File: src/rtl/pipelined_adder_pkg.sv
// pipelined_adder_pkg: default geometry, chunk sizing and configuration check for pipelined_adder
package pipelined_adder_pkg;
   localparam int DEFAULT_WIDTH = 16;
   localparam int DEFAULT_STAGES = 4;
   function automatic int chunk_width(input int width, input int stages);
      return stages > 0 ? width / stages : 1;
   endfunction
   function automatic bit config_ok(input int width, input int stages);
      return width >= 1 && stages >= 1 && stages <= width && width % stages == 0;
   endfunction
endpackage

File: src/rtl/adder_slice.sv
// adder_slice: one CHUNK-bit carry slice with its pipeline register and valid/ready stage
// Optional signed-overflow flag in the last slice when PIPELINED_ADDER_OVF_EN is defined.
module adder_slice #(
   parameter int WIDTH = 16,
   parameter int CHUNK = 4,
   parameter int IDX = 0,
   parameter bit LAST = 1'b0
) (
   input  logic             clk,
   input  logic             rst,
   input  logic             i_valid,
   output logic             o_ready,
   input  logic [WIDTH-1:0] i_a,
   input  logic [WIDTH-1:0] i_b,
   input  logic [WIDTH-1:0] i_sum,
   input  logic             i_carry,
   output logic             o_valid,
   input  logic             i_ready,
   output logic [WIDTH-1:0] o_a,
   output logic [WIDTH-1:0] o_b,
   output logic [WIDTH-1:0] o_sum,
   output logic             o_carry
`ifdef PIPELINED_ADDER_OVF_EN
   ,
   output logic             o_ovf
`endif
);
   typedef struct packed {
      logic             valid;
      logic [WIDTH-1:0] a;
      logic [WIDTH-1:0] b;
      logic [WIDTH-1:0] sum;
      logic             carry;
   } slice_t;

   slice_t           r_slice;
   logic [CHUNK-1:0] w_chunk;
   logic             w_carry;
   logic [WIDTH-1:0] w_sum;

   assign {w_carry, w_chunk} = {1'b0, i_a[IDX*CHUNK +: CHUNK]} + {1'b0, i_b[IDX*CHUNK +: CHUNK]} + {{CHUNK{1'b0}}, i_carry};
   // Bits at and above this chunk are still zero in the incoming partial sum, so OR splices the chunk in
   assign w_sum = i_sum | (WIDTH'(w_chunk) << (IDX * CHUNK));
   assign o_ready = !r_slice.valid || i_ready;
   assign o_valid = r_slice.valid;
   assign o_a = r_slice.a;
   assign o_b = r_slice.b;
   assign o_sum = r_slice.sum;
   assign o_carry = r_slice.carry;

   // Load on every free/draining cycle; data only changes when a valid word transfers in
   always_ff @(posedge clk or posedge rst) begin
      if (rst) r_slice <= '0;
      else if (o_ready) begin
         r_slice.valid <= i_valid;
         if (i_valid) begin
            r_slice.a <= i_a;
            r_slice.b <= i_b;
            r_slice.sum <= w_sum;
            r_slice.carry <= w_carry;
         end
      end
   end

`ifdef PIPELINED_ADDER_OVF_EN
   logic r_ovf;
   if (LAST) begin : g_ovf
      // Carry into the MSB (a^b^sum at MSB) differing from carry out of it flags signed overflow
      always_ff @(posedge clk or posedge rst) begin
         if (rst) r_ovf <= 1'b0;
         else if (o_ready && i_valid) r_ovf <= i_a[WIDTH-1] ^ i_b[WIDTH-1] ^ w_chunk[CHUNK-1] ^ w_carry;
      end
   end else begin : g_no_ovf
      assign r_ovf = 1'b0;
   end
   assign o_ovf = r_ovf;
`endif
endmodule

File: src/rtl/pipelined_adder.sv
// pipelined_adder: WIDTH-bit a+b+c_in split across STAGES registered slices with valid/ready on both sides
// Define PIPELINED_ADDER_OVF_EN to add the registered signed-overflow output ovf.
module pipelined_adder
   import pipelined_adder_pkg::*;
#(
   parameter int WIDTH = DEFAULT_WIDTH,
   parameter int STAGES = DEFAULT_STAGES
) (
   input  logic             clk,
   input  logic             rst,
   input  logic             in_valid,
   output logic             in_ready,
   input  logic [WIDTH-1:0] a,
   input  logic [WIDTH-1:0] b,
   input  logic             c_in,
   output logic             out_valid,
   input  logic             out_ready,
   output logic [WIDTH-1:0] sum,
   output logic             c_out
`ifdef PIPELINED_ADDER_OVF_EN
   ,
   output logic             ovf
`endif
);
   localparam int CHUNK = chunk_width(WIDTH, STAGES);

   if (!config_ok(WIDTH, STAGES)) begin : g_bad_cfg
      $error("pipelined_adder: need 1 <= STAGES <= WIDTH and WIDTH %% STAGES == 0");
   end

   logic             w_valid [STAGES+1];
   logic             w_ready [STAGES+1];
   logic [WIDTH-1:0] w_a     [STAGES+1];
   logic [WIDTH-1:0] w_b     [STAGES+1];
   logic [WIDTH-1:0] w_sum   [STAGES+1];
   logic             w_carry [STAGES+1];
`ifdef PIPELINED_ADDER_OVF_EN
   logic             w_ovf   [STAGES];
`endif

   assign w_ready[STAGES] = out_ready;
   assign in_ready = w_ready[0];

   genvar k;
   for (k = 0; k < STAGES; k++) begin : g_slice
      if (k == 0) begin : g_first
         assign w_valid[0] = in_valid;
         assign w_a[0] = a;
         assign w_b[0] = b;
         assign w_sum[0] = '0;
         assign w_carry[0] = c_in;
      end
      if (k == STAGES - 1) begin : g_last
         assign out_valid = w_valid[STAGES];
         assign sum = w_sum[STAGES];
         assign c_out = w_carry[STAGES];
`ifdef PIPELINED_ADDER_OVF_EN
         assign ovf = w_ovf[k];
`endif
      end
      adder_slice #(
         .WIDTH(WIDTH),
         .CHUNK(CHUNK),
         .IDX(k),
         .LAST(k == STAGES - 1)
      ) u_slice (
         .clk(clk),
         .rst(rst),
         .i_valid(w_valid[k]),
         .o_ready(w_ready[k]),
         .i_a(w_a[k]),
         .i_b(w_b[k]),
         .i_sum(w_sum[k]),
         .i_carry(w_carry[k]),
         .o_valid(w_valid[k+1]),
         .i_ready(w_ready[k+1]),
         .o_a(w_a[k+1]),
         .o_b(w_b[k+1]),
         .o_sum(w_sum[k+1]),
         .o_carry(w_carry[k+1])
`ifdef PIPELINED_ADDER_OVF_EN
         ,
         .o_ovf(w_ovf[k])
`endif
      );
   end
endmodule
File: config.mk
export PLATFORM = asap7
export DESIGN_NAME = pipelined_adder
export DESIGN_NICKNAME = d
export VERILOG_FILES = /design/src/rtl/pipelined_adder_pkg.sv /design/src/rtl/adder_slice.sv /design/src/rtl/pipelined_adder.sv
export SDC_FILE = /design/constraint.sdc
export NUM_CORES = 1
export LEC_CHECK = 0
export BUFFER_PORTS_ARGS = -buffer_cell BUFx2_ASAP7_75t_R
export CAP_MARGIN = 0
export CORE_MARGIN = 0.75
export CORE_UTILIZATION = 55
export CORNER = BC
export CTS_BUF_LIST = BUFx8_ASAP7_75t_R
export DETAILED_ROUTE_END_ITERATION = 12
export PLACE_DENSITY = 0.88
export SLEW_MARGIN = 20
export SYNTH_ARGS = -nofsm -noshare
export SYNTH_HDL_FRONTEND = slang
export SYNTH_SLANG_ARGS = --single-unit
File: constraint.sdc
# times in ps, capacitances in fF
create_clock -name clk -period 190 [get_ports clk]
set_clock_uncertainty 15 [all_clocks]
set_input_delay 9.5 -clock clk [delete_from_list [all_inputs] [get_ports clk]]
set_output_delay 9.5 -clock clk [all_outputs]
set_load 1 [all_outputs]
==> results.json, run 1 <==
{
  "timing.critical_path.required_ps": 204,
  "grt_max_degree": 72,
  "clock_tree.htree_level_count": 3,
  "whs_path_depth": 5,
  "globalRouteTotalUtil": 0.109,
  "timing_worst_slew_pin_value_ps": 147,
  "type_of_the_setup_path_with_the_least_slack": "flop to flop",
  "final_cell_count_no_fill": 772,
  "chipWidth_um": 12.4,
  "syn_avg_cell_area_um2": 0.164,
  "placement.cell_area_um2": 77.9,
  "design.final.nets": 732,
  "die_h_um": 12.4,
  "multi_input_area_um2": 26.2,
  "dp.cells": 643,
  "powerDensity_mw_per_mm2": 30900,
  "finalHoldWorstSlack_ps": -0.822,
  "fp-row-count": 40,
  "final_cell_area_um2": 89.5,
  "worst_hold_path_type": "input port to flop",
  "drt_pre_antenna_iters": 2,
  "final-seq-area_um2": 36.4,
  "n_fill_cell": 454,
  "status": "complete, but fails checks",
  "startpoint_kind_of_the_worst_setup_timing_path": "flop",
  "ant_nets": 0,
  "drc_violations_left": 0,
  "global_route_wire_length_before_repair_mm": 2.16,
  "violations": "negative hold slack, negative setup slack",
  "timing.final.crit_period_ps": 214,
  "via_count_of_the_first_global_routing_pass": 4531,
  "floorplan.die_area_um2": 155,
  "slew_margin_rel": 0.539,
  "syn_to_final_growth_pct": 36.0,
  "grt_remaining_overflow": 0,
  "core_footprint_um2": 118,
  "max_freq_mhz": 4680,
  "final-max-slew-violation-count": 0,
  "vdd.ir_drop.worst_mv": 14.7,
  "critical_path_end_type": "flop",
  "syn-instance-count": 401,
  "cts_sinks": 96,
  "drt-total-wl_mm": 1.44,
  "antenna_diode_instance_count": 0,
  "first_iter_violations": 144,
  "hpwlAfterDp_um": 800,
  "clock_path_buffers": 2,
  "setup_viol": 32,
  "yosys_register_bits": 96,
  "timing.max_cap.violations": 0,
  "yosysWarnings": 1,
  "synthesis.area_um2": 65.8,
  "root_buffer": "BUFx8_ASAP7_75t_R",
  "leakage_power_nw": 47.6,
  "routedWlPerCell_um": 1.87,
  "synth.yosys.seq_area_share": 0.553,
  "cts_tree": "built",
  "viasPerCell": 6.33,
  "hold_viol": 3,
  "rsz0062_at_grt": "true",
  "detailroute.via_count": 4886,
  "placement.io_buffers": 55,
  "num_io_pins": 56,
  "clock_latency_ps": 44,
  "totalPowerFinal_w": 0.00277,
  "initial_utilization": 0.559,
  "finish.utilization": 0.760,
  "gp_congestion": 0.510,
  "yosys.cell_types.count": 25,
  "timing.reg2reg.worst_path_depth": 7,
  "crit_path_max_fanout": 2,
  "post_route_clock_period_utilization": 1.13,
  "timing.critical_path.arrival_ps": 228,
  "post_route_cells_drive_above_1_share": 0.483,
  "cts-buffers-inserted": 9,
  "clk_pin_slew_ps": 18,
  "setup_slack_ps": -23.8
}
==> worst max-delay path, cell delays in order, from the launching register on <==
cell and delay, ps:
DFFASRHQNx1_ASAP7_75t_R 46, INVx2_ASAP7_75t_R 11, FAx1_ASAP7_75t_R 22, INVx1_ASAP7_75t_R 14
FAx1_ASAP7_75t_R 25, XOR2x2_ASAP7_75t_R 32, XNOR2x2_ASAP7_75t_R 21, OA21x2_ASAP7_75t_R 15
==> cells in the final DEF (no fill, tap or decap), drive strengths merged <==
cell type | synthesis | final
AND2 | 21 | 21
AND3 | 21 | 21
AO21 | 10 | 10
AO221 | 1 | 1
AOI21 | 36 | 36
BUF | 19 | 207
CKINVDC | 0 | 1
DFFASRHQN | 96 | 96
FA | 8 | 8
INV | 42 | 48
MAJ | 14 | 14
NAND2 | 53 | 53
NOR2 | 1 | 1
OA21 | 55 | 56
OA211 | 1 | 1
OAI21 | 1 | 1
OR2 | 2 | 2
OR3 | 1 | 1
OR4 | 1 | 1
OR5 | 1 | 1
TIEHI | 1 | 96
XNOR2 | 10 | 10
XOR2 | 6 | 6
==> cell usage after synthesis (all sizes together) <==
library cell	instances	area, um^2
OR5	1	0.117
XNOR2	10	1.60
NOR2	1	0.0875
AO221	1	0.146
AND3	21	1.84
MAJ	14	1.84
TIEHI	1	0.0437
OA21	55	5.61
AOI21	36	4.20
AO21	10	0.875
OR3	1	0.0875
DFFASRHQN	96	36.4
AND2	21	1.90
INV	42	1.84
FA	8	1.63
OR4	1	0.102
OAI21	1	0.117
OR2	2	0.175
XOR2	6	0.962
OA211	1	0.117
BUF	19	1.50
NAND2	53	4.64
==> area by class of cell <==
class | instances | share of cell area
clock buffer | 9 | 0.0176
clock inverter | 7 | 0.00847
inverter | 42 | 0.0218
multi-input combinational | 244 | 0.293
sequential | 96 | 0.406
tap | 80 | 0.0261
tie | 96 | 0.0469
timing repair buffer | 198 | 0.180
==> registers in the layout, summed over array words and instances, names as in the netlist <==
name,cells
g_slice.u_slice.o_b,24
g_slice.u_slice.o_sum,40
g_slice.u_slice.o_a,24
g_slice.u_slice.o_valid,4
g_slice.u_slice.o_carry,4
==> metrics by stage <==
stage / setup TNS (ps) / worst slack [ps]
finish: -279 / -23.8
global placement: -114 / -13.3
detailed placement: -194 / -17.7
floorplan: -60.0 / -13.4
global route: -405 / -23.9
CTS: -115 / -18.3
==> routing by layer <==
layer | routed length, um | GRT usage | vias to the layer above
M7 | 0 | 0 | -
M6 | 0 | 0 | 0
M5 | 35 | 0.0305 | 0
M4 | 185 | 0.0287 | 40
M3 | 789 | 0.238 | 446
M2 | 430 | 0.237 | 2645
M1 | - | - | 1755
==> logic make-up after synthesis <==
logic type	Yosys count	share of synthesized area
flops	96	0.553
buf+inv	61	0.0507
compound gates	104	0.168
fa+ha+maj	22	0.0527
other cells	1	0.000665
simple gates	101	0.136
xor+xnor	16	0.0390
==> repair_timing <==
item	in CTS	in global routing
setup buffers	3	10
resized for setup	4	22
setup endpoints to repair	34	52
hold endpoints to repair	129	2
hold buffers	99	2
gates cloned	0	4
pin swaps	8	7
==> path summary, 6_finish.rpt <==
kind	start	to	slack (ps)
setup / recovery	g_slice[0].u_slice.o_a[4]	g_slice[1].u_slice.o_sum[6]	-24
hold / removal	a[10]	g_slice[0].u_slice.o_a[10]	-0.8
setup reg to reg	g_slice[0].u_slice.o_a[4]	g_slice[1].u_slice.o_sum[6]	-24
hold reg to reg	g_slice[0].u_slice.o_sum[0]	g_slice[0].u_slice.o_sum[0]	25
max in group asynchronous	rst	g_slice[3].u_slice.o_sum[9]	104
min in group asynchronous	rst	g_slice[0].u_slice.o_sum[2]	2
==> power breakdown <==
part,switching (W),internal (W)
logic,0.000449,0.000588
registers,0.000169,0.00105
clock network,0.000280,0.000236
(Power assumes the default switching activity.)
==> run 2: changes to the inputs <==
--- a/config.mk
+++ b/config.mk
@@ -13,7 +13,7 @@
 export CTS_BUF_LIST = BUFx8_ASAP7_75t_R
 export DETAILED_ROUTE_END_ITERATION = 12
 export PLACE_DENSITY = 0.88
-export SLEW_MARGIN = 20
+export RECOVER_POWER = 25
 export SYNTH_ARGS = -nofsm -noshare
 export SYNTH_HDL_FRONTEND = slang
 export SYNTH_SLANG_ARGS = --single-unit
==> results.json, run 2 (synthesis results as in run 1) <==
{
  "timing.reg2reg.worst_path_depth": 7,
  "layout.cells.most_common": "BUFx2_ASAP7_75t_R",
  "clock_latency_ps": 43,
  "slew_margin_rel": 0.207,
  "dp.cells": 643,
  "leakage_power_nw": 47.5,
  "num_io_pins": 56,
  "timing.max_cap.violations": 0,
  "via_count_of_the_first_global_routing_pass": 4531,
  "root_buffer": "BUFx8_ASAP7_75t_R",
  "post_route_clock_period_utilization": 1.12,
  "timing.final.crit_period_ps": 213,
  "post_route_cells_drive_above_1_share": 0.481,
  "max_ffs_per_register": 40,
  "rr_endpoint": "g_slice[1].u_slice.o_sum[6]",
  "clock_tree.htree_level_count": 3,
  "final_cell_count_no_fill": 772,
  "fp-row-count": 40,
  "powerDensity_mw_per_mm2": 31000,
  "status": "complete, but fails checks",
  "timing.critical_path.arrival_ps": 228,
  "chipWidth_um": 12.4,
  "timing.critical_path.required_ps": 204,
  "max_freq_mhz": 4690,
  "violations": "negative hold slack, negative setup slack",
  "hold_viol": 1,
  "mostFrequentLayoutCells": "152 x BUFx2_ASAP7_75t_R, 96 x DFFASRHQNx1_ASAP7_75t_R, 96 x TIEHIx1_ASAP7_75t_R",
  "n_fill_cell": 456,
  "clock_path_buffers": 2,
  "syn_to_final_growth_pct": 35.9,
  "final_cell_area_um2": 89.4,
  "crit_path_max_fanout": 2,
  "ant_nets": 0,
  "vdd.ir_drop.worst_mv": 14.7,
  "detailroute.via_count": 4840,
  "die_h_um": 12.4,
  "startpoint_kind_of_the_worst_setup_timing_path": "flop",
  "placement.io_buffers": 55,
  "globalRouteTotalUtil": 0.109,
  "setup_slack_ps": -23.3,
  "placement.cell_area_um2": 77.9,
  "drt-total-wl_mm": 1.43,
  "cts_sinks": 96,
  "drc_violations_left": 0,
  "timing_worst_slew_pin_value_ps": 254,
  "grt_remaining_overflow": 0,
  "final-seq-area_um2": 36.4,
  "setup.worst_path.end": "g_slice[1].u_slice.o_sum[6]",
  "hpwlAfterDp_um": 800,
  "multi_input_area_um2": 26.2,
  "rsz0062_at_grt": "true",
  "type_of_the_setup_path_with_the_least_slack": "flop to flop",
  "worstReg2RegStart": "g_slice[0].u_slice.o_b[4]",
  "first_iter_violations": 98,
  "global_route_wire_length_before_repair_mm": 2.16,
  "setup_viol": 31,
  "finish.utilization": 0.759,
  "gp_congestion": 0.510,
  "antenna_diode_instance_count": 0,
  "routedWlPerCell_um": 1.85,
  "finalHoldWorstSlack_ps": -0.0584,
  "worst_hold_path_type": "input port to flop",
  "initial_utilization": 0.559,
  "cts-buffers-inserted": 9,
  "design.final.nets": 732,
  "regToRegSetupSlack_ps": -23,
  "viasPerCell": 6.27,
  "drt_pre_antenna_iters": 3,
  "critPathLaunch": "g_slice[0].u_slice.o_b[4]",
  "clk_pin_slew_ps": 17,
  "core_footprint_um2": 118,
  "cts_tree": "built",
  "grt_max_degree": 72,
  "final-max-slew-violation-count": 0,
  "dpl_worst_slack_ps": -17.7,
  "critical_path_end_type": "flop",
  "floorplan.die_area_um2": 155
}
-- run 2: worst max-delay path, cell delays in order (launching register included) --
cell                     delay (ps)
DFFASRHQNx1_ASAP7_75t_R          45
INVx2_ASAP7_75t_R                11
FAx1_ASAP7_75t_R                 22
INVx1_ASAP7_75t_R                14
FAx1_ASAP7_75t_R                 25
XOR2x2_ASAP7_75t_R               32
XNOR2x2_ASAP7_75t_R              21
OA21x2_ASAP7_75t_R               15
-- run 2: worst min path at each step --
stage | startpoint | to | cells after the start
floorplan | a[4] | g_slice[0].u_slice.o_a[4] | 1
global placement | a[6] | g_slice[0].u_slice.o_a[6] | 2
detailed placement | a[12] | g_slice[0].u_slice.o_a[12] | 2
CTS | a[6] | g_slice[0].u_slice.o_a[6] | 5
global route | a[13] | g_slice[0].u_slice.o_a[13] | 5
finish | a[10] | g_slice[0].u_slice.o_a[10] | 5
-- run 2: layout make-up --
class,count,share of cell area
Sequential cell,96,0.407
Timing Repair Buffer,198,0.179
Tie cell,96,0.0470
Inverter,42,0.0217
Tap cell,80,0.0261
Clock inverter,7,0.00848
Clock buffer,9,0.0176
Multi-Input combinational cell,244,0.293
-- run 2: where the power goes --
group / switching [W] / leakage (nW) / internal (W)
combinational: 0.000449 / 33.8 / 0.000587
clock: 0.000280 / 1.76 / 0.000236
sequential: 0.000169 / 11.9 / 0.00105
-- run 2: per-layer routing --
layer / global-route usage / vias up / wire length (um)
M7: 0 / - / 0
M6: 0 / 0 / 0
M5: 0.0305 / 0 / 34
M4: 0.0287 / 35 / 176
M3: 0.238 / 419 / 786
M2: 0.237 / 2631 / 434
M1: - / 1755 / -
-- run 2: through the flow --
step	setup TNS, ps	total power, W
finish	-258	0.00277
global route	-405	0.00285
CTS	-115	0.00272
detailed placement	-194	0.00217
global placement	-114	0.00214
floorplan	-60.0	0.00196
-- run 2: timing repair --
action                                  4_1_cts  5_1_grt
endpoints found under the setup margin       34       52
pin swaps                                     8        7
hold buffers                                 99        2
hold endpoints to repair                    129        2
setup buffers                                 3       10
gates cloned                                  0        4
gates resized for setup                       4       22
==> run 3: changes to the inputs <==
--- a/config.mk
+++ b/config.mk
@@ -5,6 +5,7 @@
 export SDC_FILE = /design/constraint.sdc
 export NUM_CORES = 1
 export LEC_CHECK = 0
+export ABC_AREA = 1
 export BUFFER_PORTS_ARGS = -buffer_cell BUFx2_ASAP7_75t_R
 export CAP_MARGIN = 0
 export CORE_MARGIN = 0.75
==> results.json, run 3 <==
{
  "core_footprint_um2": 124,
  "worst_hold_path_type": "input port to flop",
  "violations": "negative hold slack, negative setup slack",
  "gp_congestion": 0.545,
  "critical_path_end_type": "flop",
  "yosys.cell_types.count": 31,
  "yosys.area.top_type": "DFFASRHQNx1_ASAP7_75t_R",
  "post_route_cells_drive_above_1_share": 0.366,
  "syn_avg_cell_area_um2": 0.160,
  "die_h_um": 12.7,
  "syn-instance-count": 430,
  "mostFrequentLayoutCells": "161 x BUFx2_ASAP7_75t_R, 96 x DFFASRHQNx1_ASAP7_75t_R, 96 x TIEHIx1_ASAP7_75t_R",
  "drc_violations_left": 0,
  "drt_pre_antenna_iters": 3,
  "hpwlAfterDp_um": 803,
  "routed-wl-m4_um": 102,
  "placement.io_buffers": 55,
  "globalRouteTotalUtil": 0.0969,
  "floorplan.die_area_um2": 161,
  "fp-row-count": 41,
  "syn_to_final_growth_pct": 32.5,
  "powerDensity_mw_per_mm2": 29400,
  "rsz0062_at_grt": "true",
  "ys_dominant_reg_cell": "DFFASRHQNx1_ASAP7_75t_R",
  "yosysWarnings": 1,
  "timing.critical_path.arrival_ps": 211,
  "vdd.ir_drop.worst_mv": 16.5,
  "root_buffer": "BUFx8_ASAP7_75t_R",
  "viasPerCell": 5.92,
  "cts-buffers-inserted": 9,
  "synth_common_cells": "96 x DFFASRHQNx1_ASAP7_75t_R, 56 x INVx1_ASAP7_75t_R, 54 x OAI21x1_ASAP7_75t_R",
  "detailroute.via_count": 4704,
  "dpl_worst_slack_ps": 0.0751,
  "startpoint_kind_of_the_worst_setup_timing_path": "flop",
  "chipWidth_um": 12.7,
  "num_io_pins": 56,
  "synthesis.area_um2": 68.8,
  "ant_nets": 0,
  "clock_latency_ps": 44,
  "setup_viol": 18,
  "n_fill_cell": 541,
  "synth.yosys.seq_area_share": 0.529,
  "timing_worst_slew_pin_value_ps": 98.1,
  "post_route_clock_period_utilization": 1.05,
  "hold_viol": 2,
  "clock_tree.htree_level_count": 3,
  "detailroute.wirelength.m3_um": 697,
  "slew_margin_rel": 0.694,
  "m2Wirelength_um": 407,
  "leakage_power_nw": 42.4,
  "critical-path-max-stage-delay_ps": 49,
  "clock_path_buffers": 2,
  "max_freq_mhz": 5020,
  "yosys_register_bits": 96,
  "status": "complete, but fails checks",
  "type_of_the_setup_path_with_the_least_slack": "flop to flop",
  "cts_tree": "built",
  "routedWlPerCell_um": 1.58,
  "timing.setup.tns_ps": -65.4,
  "via_count_of_the_first_global_routing_pass": 4520,
  "drt-total-wl_mm": 1.25,
  "final-seq-area_um2": 36.4,
  "cts_sinks": 96,
  "timing.max_cap.violations": 0,
  "global_route_wire_length_before_repair_mm": 2.04,
  "finalHoldWorstSlack_ps": -0.391,
  "antenna_diode_instance_count": 0,
  "critical_path.n_buffers_inverters": 3,
  "crit_path_max_fanout": 8,
  "setup_slack_ps": -9.28,
  "multi_input_area_um2": 27.6,
  "max_ffs_per_register": 40,
  "grt_max_degree": 33,
  "design.final.nets": 753,
  "initial_utilization": 0.556,
  "highest_delay_cell_along_the_critical_path": "DFFASRHQNx1_ASAP7_75t_R",
  "clk_pin_slew_ps": 18,
  "most_common_cell_in_the_netlist": "DFFASRHQNx1_ASAP7_75t_R",
  "grt_remaining_overflow": 0,
  "final-max-slew-violation-count": 0,
  "post-synth-top-area-fraction": 0.529,
  "timing.critical_path.required_ps": 202,
  "ys_async_sr_fraction": 1.00,
  "worst_path_dominant_cell_family": "flip-flops",
  "totalPowerFinal_w": 0.00268,
  "layout.cells.most_common": "BUFx2_ASAP7_75t_R",
  "first_iter_violations": 115,
  "timing.final.crit_period_ps": 199,
  "ys_top_cells_by_area": "DFFASRHQNx1_ASAP7_75t_R 53%, OAI21x1_ASAP7_75t_R 9.2%, AO21x1_ASAP7_75t_R 5.7%",
  "timing.critical_path.cells": "INVx2 > AND3x4 > AOI21x1 > BUFx6f > BUFx16f > NAND2x1 > OAI21x1"
}
[run 3: cell count changes after synthesis, moves of 8 or more]
cell,before,now
INVx1_ASAP7_75t_R,42,56
MAJx2_ASAP7_75t_R,14,1
NOR2x1_ASAP7_75t_R,1,36
NAND2x1_ASAP7_75t_R,53,39
OAI21x1_ASAP7_75t_R,1,54
OA21x2_ASAP7_75t_R,55,4
AOI21x1_ASAP7_75t_R,36,22
BUFx2_ASAP7_75t_R,13,5
AND3x1_ASAP7_75t_R,21,2
AO21x1_ASAP7_75t_R,10,45
[run 3: path summary, 6_finish.rpt]
kind	start	to	slack [ps]	cells after the start
min in group asynchronous	rst	g_slice[2].u_slice.o_b[12]	25	6
worst max-delay path	g_slice[2].u_slice.o_valid	g_slice[0].u_slice.o_b[13]	-9	7
worst min-delay path	b[10]	g_slice[0].u_slice.o_b[10]	-0.4	6
worst max register to register	g_slice[2].u_slice.o_valid	g_slice[0].u_slice.o_b[13]	-9	7
worst min register to register	g_slice[1].u_slice.o_sum[5]	g_slice[2].u_slice.o_sum[5]	22	1
max in group asynchronous	rst	g_slice[0].u_slice.o_b[4]	101	6
[run 3: layer usage]
metal / global-route usage / vias up / share of wire
M7: 0 / - / 0
M6: 0 / 0 / 0
M5: 0.0423 / 0 / 0.036
M4: 0.0183 / 48 / 0.081
M3: 0.209 / 278 / 0.56
M2: 0.207 / 2578 / 0.32
M1: - / 1800 / -
[run 3: logic make-up after synthesis]
| kind of cell | synth area share |
|---|---|
| buffers and inverters | 0.0746 |
| adder cells (fa/ha/maj) | 0.0256 |
| other | 0.000636 |
| XOR/XNOR | 0.0280 |
| AO/OA/AOI/OAI | 0.204 |
| flip-flops | 0.529 |
| AND/OR/NAND/NOR | 0.138 |
[run 3: worst reg2reg max path, stage by stage, from the launching register on]
cell                     delay, ps
DFFASRHQNx1_ASAP7_75t_R         49
INVx2_ASAP7_75t_R               10
AND3x4_ASAP7_75t_R              23
AOI21x1_ASAP7_75t_R             29
BUFx6f_ASAP7_75t_R              22
BUFx16f_ASAP7_75t_R             15
NAND2x1_ASAP7_75t_R             13
OAI21x1_ASAP7_75t_R              7
[run 3: area by class of cell]
type / count / area share
Clock buffer: 9 / 0.0173
Clock inverter: 7 / 0.00512
Inverter: 59 / 0.0293
Multi-Input combinational cell: 255 / 0.303
Sequential cell: 96 / 0.399
Tap cell: 82 / 0.0262
Tie cell: 96 / 0.0461
Timing Repair Buffer: 191 / 0.174
[run 3: what timing repair did]
action | CTS | global route
resized for setup | 1 | 15
gates cloned | 0 | 3
pin swaps | 0 | 10
hold endpoints to repair | 53 | 3
setup endpoints to repair | 11 | 27
setup buffers | 1 | 7
hold buffers | 101 | 3
[run 3: report_power, final]
part / internal [W] / leakage [nW] / switching [W]
combinational: 0.000528 / 29.5 / 0.000507
sequential: 0.000984 / 11.1 / 0.000166
clock: 0.000230 / 1.66 / 0.000269
[run 3: through the flow]
| stage | utilization | instances | area [um^2] |
|---|---|---|---|
| floorplan | - | 525 | 73.0 |
| global placement | 0.642 | 664 | 79.5 |
| detailed placement | 0.642 | 664 | 79.5 |
| CTS | 0.719 | 782 | 89.0 |
| global route | 0.737 | 795 | 91.2 |
| finish | 0.737 | 795 | 91.2 |
